$ cat config.mk
export PLATFORM = ihp-sg13g2
export DESIGN_NAME = regfile_wb_sched
export DESIGN_NICKNAME = d
export VERILOG_FILES = /design/src/rtl/regfile_wb_sched.sv
export SDC_FILE = /design/constraint.sdc
export NUM_CORES = 1
export LEC_CHECK = 0
export BUFFER_PORTS_ARGS = -buffer_cell sg13g2_buf_2
export CAP_MARGIN = 20
export CORE_MARGIN = 24
export CORE_UTILIZATION = 35
export CTS_BUF_LIST = sg13g2_buf_4 sg13g2_buf_8 sg13g2_buf_16
export CTS_CLUSTER_DIAMETER = 120
export DETAILED_ROUTE_END_ITERATION = 16
export GPL_TIMING_DRIVEN = 0
export PLACE_DENSITY_LB_ADDON = 0.08
export SLEW_MARGIN = 5
export SYNTH_ARGS = -nofsm -noshare
export SYNTH_HDL_FRONTEND = slang
export SYNTH_SLANG_ARGS = --single-unit
$ cat constraint.sdc
create_clock -name CLK -period 1.4 [get_ports CLK]
set_input_delay 0.07 -clock CLK [delete_from_list [all_inputs] [get_ports CLK]]
set_output_delay 0.07 -clock CLK [all_outputs]
set_load 0.005 [all_outputs]
$ cat src/rtl/regfile_wb_sched.sv
// Write-back scheduler: arbitrates the register-bank write port between ALU and load
// results, and tracks in-flight destinations to flag RAW/WAW hazards at issue.
module regfile_wb_sched #(
   parameter int unsigned ADDR_W     = 5,
   parameter int unsigned DATA_W     = 32,
   parameter int unsigned STARVE_MAX = 3
) (
   input  logic                     CLK,
   input  logic                     RST,
   input  logic                     alu_valid,
   output logic                     alu_ready,
   input  logic [ADDR_W-1:0]        alu_rd,
   input  logic [DATA_W-1:0]        alu_data,
   input  logic                     mem_valid,
   output logic                     mem_ready,
   input  logic [ADDR_W-1:0]        mem_rd,
   input  logic [DATA_W-1:0]        mem_data,
   input  logic                     iss_valid,
   input  logic [ADDR_W-1:0]        iss_rd,
   input  logic [ADDR_W-1:0]        rs1,
   input  logic [ADDR_W-1:0]        rs2,
   output logic                     hazard,
   output logic                     wr_en,
   output logic [ADDR_W-1:0]        wr_addr,
   output logic [DATA_W-1:0]        wr_data,
   output logic [(2**ADDR_W)-1:0]   busy
);

   localparam int unsigned CNT_W = 4;
   localparam int unsigned NREG  = 2**ADDR_W;

   typedef enum logic {S_NORMAL, S_FORCE_ALU} state_t;

   state_t              r_state, w_state_nxt;
   logic [CNT_W-1:0]    r_cnt, w_cnt_nxt;
   logic                w_alu_gnt, w_mem_gnt, w_xfer;
   logic [ADDR_W-1:0]   w_rd;
   logic [DATA_W-1:0]   w_data;
   logic                r_wr_en, w_wr_en;
   logic [ADDR_W-1:0]   r_wr_addr;
   logic [DATA_W-1:0]   r_wr_data;
   logic [NREG-1:0]     r_busy, w_busy_nxt;
   logic                w_hazard, w_rs1_haz, w_rs2_haz, w_waw_haz;

   // Arbitration and starvation counter: mem has priority unless ALU has lost too often
   always_comb begin
      w_state_nxt = r_state;
      w_cnt_nxt   = r_cnt;
      w_alu_gnt   = 1'b0;
      w_mem_gnt   = 1'b0;
      if (!RST) begin
         case (r_state)
            S_NORMAL: begin
               w_mem_gnt = mem_valid;
               w_alu_gnt = alu_valid && !mem_valid;
               if (w_alu_gnt)
                  w_cnt_nxt = '0;
               else if (alu_valid)
                  w_cnt_nxt = r_cnt + CNT_W'(1);
               if (w_cnt_nxt == CNT_W'(STARVE_MAX))
                  w_state_nxt = S_FORCE_ALU;
            end
            S_FORCE_ALU: begin
               w_alu_gnt   = alu_valid;
               w_mem_gnt   = mem_valid && !alu_valid;
               w_cnt_nxt   = '0;
               w_state_nxt = S_NORMAL;
            end
            default: w_state_nxt = S_NORMAL;
         endcase
      end
   end

   always_ff @(posedge CLK) begin
      if (RST) begin
         r_state <= S_NORMAL;
         r_cnt   <= '0;
      end else begin
         r_state <= w_state_nxt;
         r_cnt   <= w_cnt_nxt;
      end
   end

   assign w_xfer = w_alu_gnt || w_mem_gnt;
   assign w_rd   = w_alu_gnt ? alu_rd   : mem_rd;
   assign w_data = w_alu_gnt ? alu_data : mem_data;

   always_ff @(posedge CLK) begin
      if (RST) begin
         r_wr_en   <= 1'b0;
         r_wr_addr <= '0;
         r_wr_data <= '0;
      end else begin
         r_wr_en <= w_xfer && (w_rd != '0);
         if (w_xfer) begin
            r_wr_addr <= w_rd;
            r_wr_data <= w_data;
         end
      end
   end

   // Pending write is dropped when reset arrives on its bank-write edge
   assign w_wr_en = r_wr_en && !RST;

   assign w_rs1_haz = (rs1 != '0) && (r_busy[rs1] || (w_wr_en && (r_wr_addr == rs1)));
   assign w_rs2_haz = (rs2 != '0) && (r_busy[rs2] || (w_wr_en && (r_wr_addr == rs2)));
   assign w_waw_haz = (iss_rd != '0) && r_busy[iss_rd];
   assign w_hazard  = iss_valid && (w_rs1_haz || w_rs2_haz || w_waw_haz);

   // Scoreboard: a new issue to the same register overrides the retiring write
   always_comb begin
      w_busy_nxt = r_busy;
      if (w_xfer)
         w_busy_nxt[w_rd] = 1'b0;
      if (iss_valid && !w_hazard && (iss_rd != '0))
         w_busy_nxt[iss_rd] = 1'b1;
      w_busy_nxt[0] = 1'b0;
   end

   always_ff @(posedge CLK) begin
      if (RST)
         r_busy <= '0;
      else
         r_busy <= w_busy_nxt;
   end

   assign alu_ready = w_alu_gnt;
   assign mem_ready = w_mem_gnt;
   assign hazard    = w_hazard;
   assign wr_en     = w_wr_en;
   assign wr_addr   = r_wr_addr;
   assign wr_data   = r_wr_data;
   assign busy      = r_busy;

endmodule

==> results of run 1 <==
## power groups by stage
stage	sequential, mW	clock [mW]	combinational, mW
3_3_place_gp	3.01	0	0.701
3_5_place_dp	3.02	0	0.742
2_1_floorplan	3.01	0	0.437
4_1_cts	3.00	2.55	0.874
5_1_grt	3.00	2.64	0.949
6_report	3.00	2.52	0.880
## sequential cells by signal, indices dropped and copies added (netlist names)
name,count
r_cnt,4
wr_addr,5
busy,31
r_wr_en,1
wr_data,32
r_state,1
## cell usage in the layout, fill, tap and decap left out, drive strengths merged
master	netlist	layout
dfrbpq	74	74
nor2b	76	76
nand2	39	39
buf	66	294
inv	12	18
mux4	12	12
or3	1	1
tiehi	1	74
nor2	47	47
mux2	21	21
tielo	1	1
a22oi	5	5
a21o	9	9
or2	5	5
and2	12	12
nand2b	17	17
xor2	5	5
nor3	44	44
nand3b	6	6
a21oi	16	16
o21ai	67	67
xnor2	6	6
a221oi	38	38
nand3	14	14
nand4	9	9
and4	1	1
dlygate4sd3	0	49
and3	4	4
nor4	3	3
## cells by family after synthesis
kind of cell | Yosys count
compound gates | 135
xor+xnor | 11
buf+inv | 78
flops | 74
mux | 33
other cells | 2
simple gates | 278
## timing repair
action | 4_1_cts | 5_1_grt
setup buffers | 7 | 10
hold buffers | 49 | 0
hold endpoints to repair | 34 | 0
setup endpoints to repair | 66 | 56
pin swaps | 46 | 20
gates resized for setup | 59 | 14
## routing by layer
metal / vias up / share of wire, %
Metal2: 2709 / 50
Metal5: - / 0.098
Metal1: 2862 / -
Metal3: 158 / 46
Metal4: 2 / 4.4
## worst max-delay path, delay by kind of cell (launching register included)
kind | cells | cell delay, ns
flip-flops | 1 | 0.20
AO/OA/AOI/OAI | 2 | 0.21
multiplexers | 1 | 0.21
buffers and inverters | 1 | 0.07
AND/OR/NAND/NOR | 3 | 0.45
## per-stage QoR
| step | std cells | util [%] | TNS [ns] |
|---|---|---|---|
| 6_report | 967 | 51.74 | -2.581 |
| 5_1_grt | 967 | 51.74 | -4.011 |
| 4_1_cts | 958 | 51.41 | -2.592 |
| 3_5_place_dp | 880 | 44.10 | -32.34 |
| 3_3_place_gp | 837 | 42.94 | -2.771 |
| 2_1_floorplan | 684 | - | 0 |
## final timing paths
path	startpoint	endpoint	slack (ns)	depth (start not counted)
worst max-delay path	busy[23]	hazard	-0.12	7
worst min-delay path	mem_data[2]	wr_data[2]	0.02	3
worst max register to register	busy[23]	busy[24]	-0.12	9
worst min register to register	r_cnt[3]	r_state	0.28	1
## cell type report
class / count / area (sq um)
Sequential cell: 74 / 3680
Clock buffer: 17 / 749.3
Fill cell: 1543 / 12990
Inverter: 12 / 70.76
Timing Repair Buffer: 262 / 2861
Clock inverter: 6 / 32.66
Tie cell: 75 / 544.3
Multi-Input combinational cell: 457 / 4964
Buffer: 64 / 1025
==> metrics, run 1 <==
Synth Register Bits 74; Final Max Tran Viols 0; vias in the first global route 5970; Mapped Cells between 600 and 700; Simple-Gate Fraction of Synth Area 25.35%; busiest grt layer Metal2; 1st-iter DRT viols 300; Starting Density 35.81%; Area after DPL 0.01187 sq mm; Metal4 Track Usage GR 0.8093%; H-tree levels 4; post-layout minimum cycle time 1.522 ns; Sw Share 19.12%; # diodes 0; clock share of power 39.3%; Root Driver buf_8; gr usage total 9.210%; Skew-Pair Late Insertion Delay 0.30 ns; Worst slew margin about three quarters; largest family of logic cells by synthesized area simple AND/OR/NAND/NOR gates; CP Launch Type flop; register area share after synthesis roughly 38%; fin area 0.01393 sq mm; Synth top area share a little under two fifths; CTS Sinks 74; Die X roughly 210 um; Synth cell types 38; Pleak 918.9 nW; Die Footprint between 0.04 and 0.05 sq mm; DRC viols 0; multiplexer share of the synthesized area 8.715%; Final setup viols 31; Worst VDD drop about 0.028 V; Metal3 GRT Util 14.83%; largest net degree at the start of global routing 17; CTS clk-pin slew, worst paths 0.03 ns; share of layout cells above drive strength 1 between 20% and 30%; final hold slack ~0.019 ns; GR Util Metal2 between 20% and 30%; Area contributors post-synth dfrbpq_1 (38%), nor2b_1 (7.0%), o21ai_1 (6.3%); Core Area 0.02692 sq mm; area grow syn2layout 44.48%; TritonCTS clock tree done; RePlAce Congestion ~0.6; Vias 5731; status finished with violations; unrepaired setup endpoints after global routing yes; Comb pwr share 13.8%; failing checks fanout limit, setup timing; antenna-violating nets left 0; Metal4 wire length 1.391 mm; part of the power in registers 46.9%; GR Overflow Total 0; worst stage delay on the critical path around 0.21 ns; row count 43; maximum root-to-sink buffer count 2; worst slew pin tran between 0.5 and 0.6 ns; wire length on Metal3 14.44 mm; Final WS setup -0.1218 ns; Pwr Total 6.396 mW; HP Class input port to flop; Critical Path End Type output port; Die Y roughly 210 um; Cell Area, Synth 0.009640 sq mm; critical path's slowest cell mux4_1; Synth Warn # 1; Post-synth top cells dfrbpq_1 (74), nor2b_1 (74), o21ai_1 (67); fin nets between 1000 and 1500; CP Data Arrival Time 1.45 ns; Synth Area per Inst roughly 16 sq um; Internal 5.172 mW; Avg WL per Cell roughly 33 um; total CTS buffers 17; wl on Metal2 15.81 mm; XOR/XNOR Fraction of Synth Area under 10%; vias per cell 5.927; max-cap viol count 0; DP Worst Slack -0.6238 ns; dpl hpwl 24.61 mm; Total Wirelength 31.67 mm; Crit Path Max Fanout 5; IO Pins 167; fmax ~660 MHz; drt pass-1 iters 5; max-fanout violation count 1; Compound-Gate Fraction of Synth Area 15.36%; Cell Chain, Critical Path mux4_1 > a22oi_1 > a21o_1 > and4_1 > nand3_1 > and2_1 > buf_2; critical path class flop to output port; crit share post-route 108.7%; P_sw about 1.2 mW; initial antenna violation count 0; Tap Cells 0; Buffers on Ports 153; Fin Clk Skew between 0.004 and 0.005 ns; power per cell area 459.2 mW/mm^2; critical path required time 1.33 ns; Final Hold Vio Count 0; leading area contributor after synthesis dfrbpq_1; dominant synthesized flop cell dfrbpq_1; first-pass GRT wire length 45.71 mm
(Power assumes the default switching activity.)
==> run 2: changes to the inputs <==
CORE_UTILIZATION = 40   (was 35)
==> run 2 against run 1 <==
Net effect:
- the run still ends with fanout limit, setup timing unresolved
- register-to-register slack gained 0.05 ns
- final area hardly changed
- clock skew up 0.0018 ns
- via count shrank 1.2%
- cell count did not move
- utilization grew 7.6 points
- clock power hardly changed
- wire length is 3.0% lower
- die area decreased by 9.8%
- count of clock-buffer cells in the layout unchanged
- hold slack improved by 0.0016 ns
- setup slack improved by 0.026 ns
- largest cell class unchanged
==> metrics, run 2 (synthesis results as in run 1) <==
Die X 203.2 um (was 214.0 um); Die Footprint 0.04131 sq mm (was 0.04578 sq mm); # diodes 0 (unchanged); drt pass-1 iters 4 (was 5); max-fanout violation count 1 (unchanged); vias per cell 5.858 (was 5.927); antenna-violating nets left 0 (unchanged); area grow syn2layout 44.38% (was 44.48%); GR Util Metal2 23.33% (was 22.07%); H-tree levels 4 (unchanged); Metal3 GRT Util 16.20% (was 14.83%); Skew-Pair Late Insertion Delay 0.30 ns (about the same); part of the power in registers 47.0% (was 46.9%); Tap Cells 0 (unchanged); Root Driver buf_8 (unchanged); Area after DPL 0.01187 sq mm (unchanged); CTS Sinks 74 (unchanged); Final Max Tran Viols 0 (unchanged); Sw Share 18.92% (was 19.12%); row count 40 (was 43); DP Worst Slack -0.5940 ns (was -0.6238 ns); Final WS setup -0.09604 ns (was -0.1218 ns); busiest grt layer Metal2 (unchanged); CTS clk-pin slew, worst paths 0.03 ns (about the same); Critical Path End Type output port (unchanged); R2R setup slack -0.07 ns (was -0.12 ns); worst setup path endpoint hazard (unchanged); Internal 5.169 mW (was 5.172 mW); Metal4 Track Usage GR 0.1375% (was 0.8093%); Final Hold Vio Count 0 (unchanged); power per cell area 458.2 mW/mm^2 (was 459.2 mW/mm^2); worst reg2reg path depth 9 (unchanged); maximum root-to-sink buffer count 2 (unchanged); Buffers on Ports 153 (unchanged); initial antenna violation count 0 (unchanged); RePlAce Congestion 0.5952 (was 0.5975); Total Wirelength 30.73 mm (was 31.67 mm); worst slew pin tran 0.5244 ns (was 0.5831 ns); HP Start mem_data[26] (was mem_data[2]); P_sw 1.207 mW (was 1.223 mW); Starting Density 41.12% (was 35.81%); Comb pwr share 13.8% (about the same); DRC viols 0 (unchanged); Non-Filler Instances 967 (unchanged); Avg WL per Cell 31.78 um (was 32.75 um); max-cap viol count 0 (unchanged); worst stage delay on the critical path 0.24 ns (was 0.21 ns); largest net degree at the start of global routing 17 (unchanged); CP Launch Point wr_addr[4] (was busy[23]); Crit Path Max Fanout 4 (was 5); dpl cells 880 (unchanged); CP Data Arrival Time 1.43 ns (was 1.45 ns); clock share of power 39.2% (was 39.3%); vias in the first global route 5762 (was 5970); Final setup viols 30 (was 31); total CTS buffers 17 (unchanged); failing checks fanout limit, setup timing (unchanged); max reg flops 32 (unchanged); Pwr Total 6.377 mW (was 6.396 mW); fin area 0.01392 sq mm (was 0.01393 sq mm); CP Launch Type flop (unchanged); Fin Clk Skew 0.006012 ns (was 0.004233 ns); fin util 59.37% (was 51.74%); status finished with violations (unchanged); Worst slew margin 79.09% (was 76.75%); share of layout cells above drive strength 1 27.30% (unchanged); Vias 5665 (was 5731); first-pass GRT wire length 44.58 mm (was 45.71 mm); final hold slack 0.02034 ns (was 0.01870 ns); HP Class input port to flop (unchanged); crit share post-route 106.9% (was 108.7%); TritonCTS clock tree done (unchanged); Die Y 203.2 um (was 214.0 um); GR Overflow Total 0 (unchanged); Cell Chain, Critical Path xnor2_1 > nand4_1 > nor4_2 > nor3_2 > and4_1 > nand3_1 > and2_1 > buf_2 (was mux4_1 > a22oi_1 > a21o_1 > and4_1 > nand3_1 > and2_1 > buf_2); gr usage total 9.733% (was 9.210%); fmax 668.4 MHz (was 657.1 MHz); TNS Setup -1.308 ns (was -2.581 ns); critical path class flop to output port (unchanged); FF-to-FF End busy[31] (was busy[24]); most frequent cells in the layout buf_2 (161), buf_1 (76), nor2b_1 (74), tiehi (74), o21ai_1 (67) (was buf_2 (161), nor2b_1 (74), tiehi (74), buf_1 (73), o21ai_1 (67)); critical path required time 1.33 ns (about the same); Core Area 0.02344 sq mm (was 0.02692 sq mm); dpl hpwl 24.11 mm (was 24.61 mm); critical path's slowest cell dfrbpq_1 (was mux4_1); fin nets 1057 (unchanged); RR Startpoint busy[22] (was busy[23]); most common cell after layout, fill and taps aside buf_2 (unchanged); unrepaired setup endpoints after global routing yes (unchanged); Worst VDD drop 0.008888 V (was 0.02776 V); IO Pins 167 (unchanged); post-layout minimum cycle time 1.496 ns (was 1.522 ns); Pleak 707.5 nW (was 918.9 nW); 1st-iter DRT viols 339 (was 300)
run 2: cell count changes in the layout (fill, tap and decap cells not counted), sizes merged:
cell / delta
dlygate4sd3: -5
buf: +5
run 2: power groups by stage:
| stage | clock [mW] | combinational [mW] | sequential (mW) |
|---|---|---|---|
| 3_5_place_dp | 0 | 0.740 | 3.02 |
| 3_3_place_gp | 0 | 0.695 | 3.01 |
| 2_1_floorplan | 0 | 0.437 | 3.01 |
| 4_1_cts | 2.53 | 0.864 | 3.00 |
| 5_1_grt | 2.62 | 0.946 | 3.00 |
| 6_report | 2.50 | 0.881 | 3.00 |
run 2: worst min-delay path by stage:
stage	to	cells after the start
final	wr_data[26]	3
after global routing	wr_data[31]	3
after CTS	wr_data[31]	3
after detailed placement	wr_data[3]	3
after global placement	wr_data[27]	2
after floorplan	mem_ready	1
run 2: critical path, delay by kind of cell, from the launching register on:
family                    cells  cell delay (ns)
buffers and inverters         1             0.07
and+or+nand+nor               6             0.70
DFF                           1             0.24
xor gates and xnor gates      1             0.12
run 2: final cells by class:
class / count / area, sq um
buffer: 65 / 1041
clock buffer: 17 / 749.3
clock inverter: 6 / 32.66
fill: 1262 / 9524
inverter: 12 / 74.39
multi-input combinational: 457 / 4970
sequential: 74 / 3671
tie: 75 / 544.3
timing repair buffer: 261 / 2836
run 2: timing repair:
item                                    CTS  global route
endpoints found under the setup margin   66            46
hold buffers                             44             0
setup buffers                            17             4
gates resized for setup                  64            10
pin swaps                                44            13
hold endpoints to repair                 34             0
run 2: routing by layer:
| layer | vias up | wire, um |
|---|---|---|
| Metal1 | 2867 | - |
| Metal2 | 2646 | 15440 |
| Metal3 | 150 | 14330 |
| Metal4 | 2 | 946 |
| Metal5 | - | 18 |
==> run 3: changes to the inputs <==
PLACE_DENSITY_LB_ADDON = default   (was 0.08)
==> run 3 against run 2 <==
Net effect:
- largest power group unchanged
- die area unchanged
- sequential share of layout area up 0.17 points
- sequential power is essentially flat
- critical path depth down 1
- clock skew shrank 0.0021 ns
- non-clock buffer count shrank 16
- count of clock-buffer cells in the layout unchanged
- utilization is 0.56 points lower
- the run still ends with fanout limit, setup timing unresolved
- clock power hardly changed
- register-to-register slack lost 0.04 ns
- total power decreased by 0.41%
==> metrics, run 3 (synthesis results as in run 1) <==
TritonCTS clock tree done (unchanged); fin area 0.01379 sq mm (was 0.01392 sq mm); max reg flops 32 (unchanged); largest net degree at the start of global routing 17 (unchanged); CTS Sinks 74 (unchanged); Worst slew margin 77.56% (was 79.09%); Crit Path Max Fanout 4 (unchanged); max-cap viol count 0 (unchanged); Final Hold Vio Count 0 (unchanged); Sw Share 18.70% (was 18.92%); worst slew pin tran 0.5627 ns (was 0.5244 ns); Pleak 721.0 nW (was 707.5 nW); R2R setup slack -0.11 ns (was -0.07 ns); crit share post-route 108.2% (was 106.9%); Metal4 Track Usage GR 0.2327% (was 0.1375%); gr usage total 9.544% (was 9.733%); Tap Cells 0 (unchanged); filler instances 1218 (was 1262); Critical Path End Type output port (unchanged); area grow syn2layout 43.03% (was 44.38%); CTS clk-pin slew, worst paths 0.03 ns (about the same); unrepaired setup endpoints after global routing yes (unchanged); 1st-iter DRT viols 366 (was 339); H-tree levels 4 (unchanged); # diodes 0 (unchanged); part of the power in registers 47.2% (was 47.0%); most common cell after layout, fill and taps aside buf_2 (unchanged); drt pass-1 iters 4 (unchanged); critical path class flop to output port (unchanged); Area after DPL 0.01187 sq mm (unchanged); Root Driver buf_8 (unchanged); initial antenna violation count 0 (unchanged); Skew-Pair Late Insertion Delay 0.30 ns (about the same); CP Launch Point busy[7] (was wr_addr[4]); P_sw 1.187 mW (was 1.207 mW); first-pass GRT wire length 43.98 mm (was 44.58 mm); GR Util Metal2 22.99% (was 23.33%); Starting Density 41.12% (unchanged); row count 40 (unchanged); worst reg2reg path depth 9 (unchanged); Die Y 203.2 um (unchanged); RR Startpoint busy[19] (was busy[22]); Internal 5.163 mW (was 5.169 mW); share of layout cells above drive strength 1 27.13% (was 27.30%); Final setup viols 30 (unchanged); critical path required time 1.33 ns (about the same); Die X 203.2 um (unchanged); HP Class input port to flop (unchanged); CP Launch Type flop (unchanged); power per cell area 460.6 mW/mm^2 (was 458.2 mW/mm^2); Comb pwr share 13.7% (was 13.8%); clock share of power 39.1% (was 39.2%); Fin Clk Skew 0.003932 ns (was 0.006012 ns); vias per cell 6.069 (was 5.858); IO Pins 167 (unchanged); total CTS buffers 17 (unchanged); CP Data Arrival Time 1.44 ns (was 1.43 ns); Buffers on Ports 153 (unchanged); RePlAce Congestion 0.6165 (was 0.5952); FF-to-FF End busy[4] (was busy[31]); most frequent cells in the layout buf_2 (161), nor2b_1 (74), tiehi (74), o21ai_1 (67), buf_1 (62) (was buf_2 (161), buf_1 (76), nor2b_1 (74), tiehi (74), o21ai_1 (67)); fmax 660.4 MHz (was 668.4 MHz); Final Max Tran Viols 0 (unchanged); Final WS setup -0.1141 ns (was -0.09604 ns); antenna-violating nets left 0 (unchanged); Metal3 GRT Util 15.72% (was 16.20%); Core Area 0.02344 sq mm (unchanged); vias in the first global route 5829 (was 5762); busiest grt layer Metal2 (unchanged); DP Worst Slack -0.7759 ns (was -0.5940 ns); worst setup path endpoint hazard (unchanged); DRC viols 0 (unchanged); GR Overflow Total 0 (unchanged); Total Wirelength 30.02 mm (was 30.73 mm); post-layout minimum cycle time 1.514 ns (was 1.496 ns); dpl hpwl 23.46 mm (was 24.11 mm); Avg WL per Cell 31.56 um (was 31.78 um); maximum root-to-sink buffer count 2 (unchanged); fin nets 1041 (was 1057); max-fanout violation count 1 (unchanged); Vias 5772 (was 5665); Worst VDD drop 0.005007 V (was 0.008888 V); Die Footprint 0.04131 sq mm (unchanged); status finished with violations (unchanged); failing checks fanout limit, setup timing (unchanged)
==> run 3: cell types whose count changed in the layout (fill, tap and decap cells not counted), sizes merged <==
cell / change
buf: -13
dlygate4sd3: -3
==> run 3: power groups by stage <==
stage	Clock [mW]	Sequential, mW	Combinational [mW]
4_1_cts	2.51	2.99	0.847
5_1_grt	2.60	3.00	0.932
6_report	2.48	3.00	0.872
2_1_floorplan	0	3.01	0.437
3_5_place_dp	0	3.02	0.733
3_3_place_gp	0	3.01	0.691
==> run 3: critical path, stage by stage (launching register included) <==
cell,delay [ns]
dfrbpq_2,0.22
mux4_1,0.20
a22oi_1,0.09
a21o_1,0.13
and4_1,0.20
nand3_1,0.13
and2_1,0.10
buf_2,0.07
==> run 3: area by class of cell <==
type	count	area (sq um)	share of cell area, %
flip-flops and latches	74	3660	26.54
clock buffers	17	749.3	5.435
clock inverters	6	32.66	0.2369
tie cells	75	544.3	3.948
plain buffers	65	1036	7.514
inverters	12	70.76	0.5132
multi-input cells	457	4981	36.12
repair buffers	245	2714	19.69
==> run 3: how the worst min path moves through the flow <==
stage | end | cells after the start | slack, ns | from
CTS | wr_data[16] | 3 | 0.0002 | mem_data[16]
floorplan | mem_ready | 1 | 0.19 | alu_valid
finish | wr_data[7] | 3 | 0.02 | mem_data[7]
detailed placement | wr_data[27] | 2 | 0.26 | alu_data[27]
global route | wr_data[21] | 3 | 0.0007 | mem_data[21]
global placement | wr_data[27] | 2 | 0.26 | alu_data[27]
==> run 3: per-stage QoR <==
step	utilization [%]	power [mW]	cells	TNS, ns	hold slack, ns
floorplan	-	3.447	684	0	0.1889
global placement	49.30	3.704	837	-2.649	0.2578
detailed placement	50.63	3.750	880	-32.41	0.2616
CTS	58.30	6.348	950	-2.434	0.0001633
global route	58.82	6.532	951	-4.703	0.0007251
finish	58.82	6.351	951	-2.380	0.02100
==> run 3: metal layers <==
metal   routed length (um)  share of wire, %  up-vias
Metal1                   -                 -     2827
Metal2               14820                49     2728
Metal3               13940                46      217
Metal4                1257               4.2        0
Metal5                   0                 0        -
==> run 3: repair_timing <==
| action | CTS | global route |
|---|---|---|
| pin swaps | 41 | 15 |
| hold endpoints to repair | 34 | 0 |
| hold buffers | 41 | 0 |
| endpoints found under the setup margin | 66 | 56 |
| setup buffers | 6 | 2 |
| resized for setup | 48 | 24 |
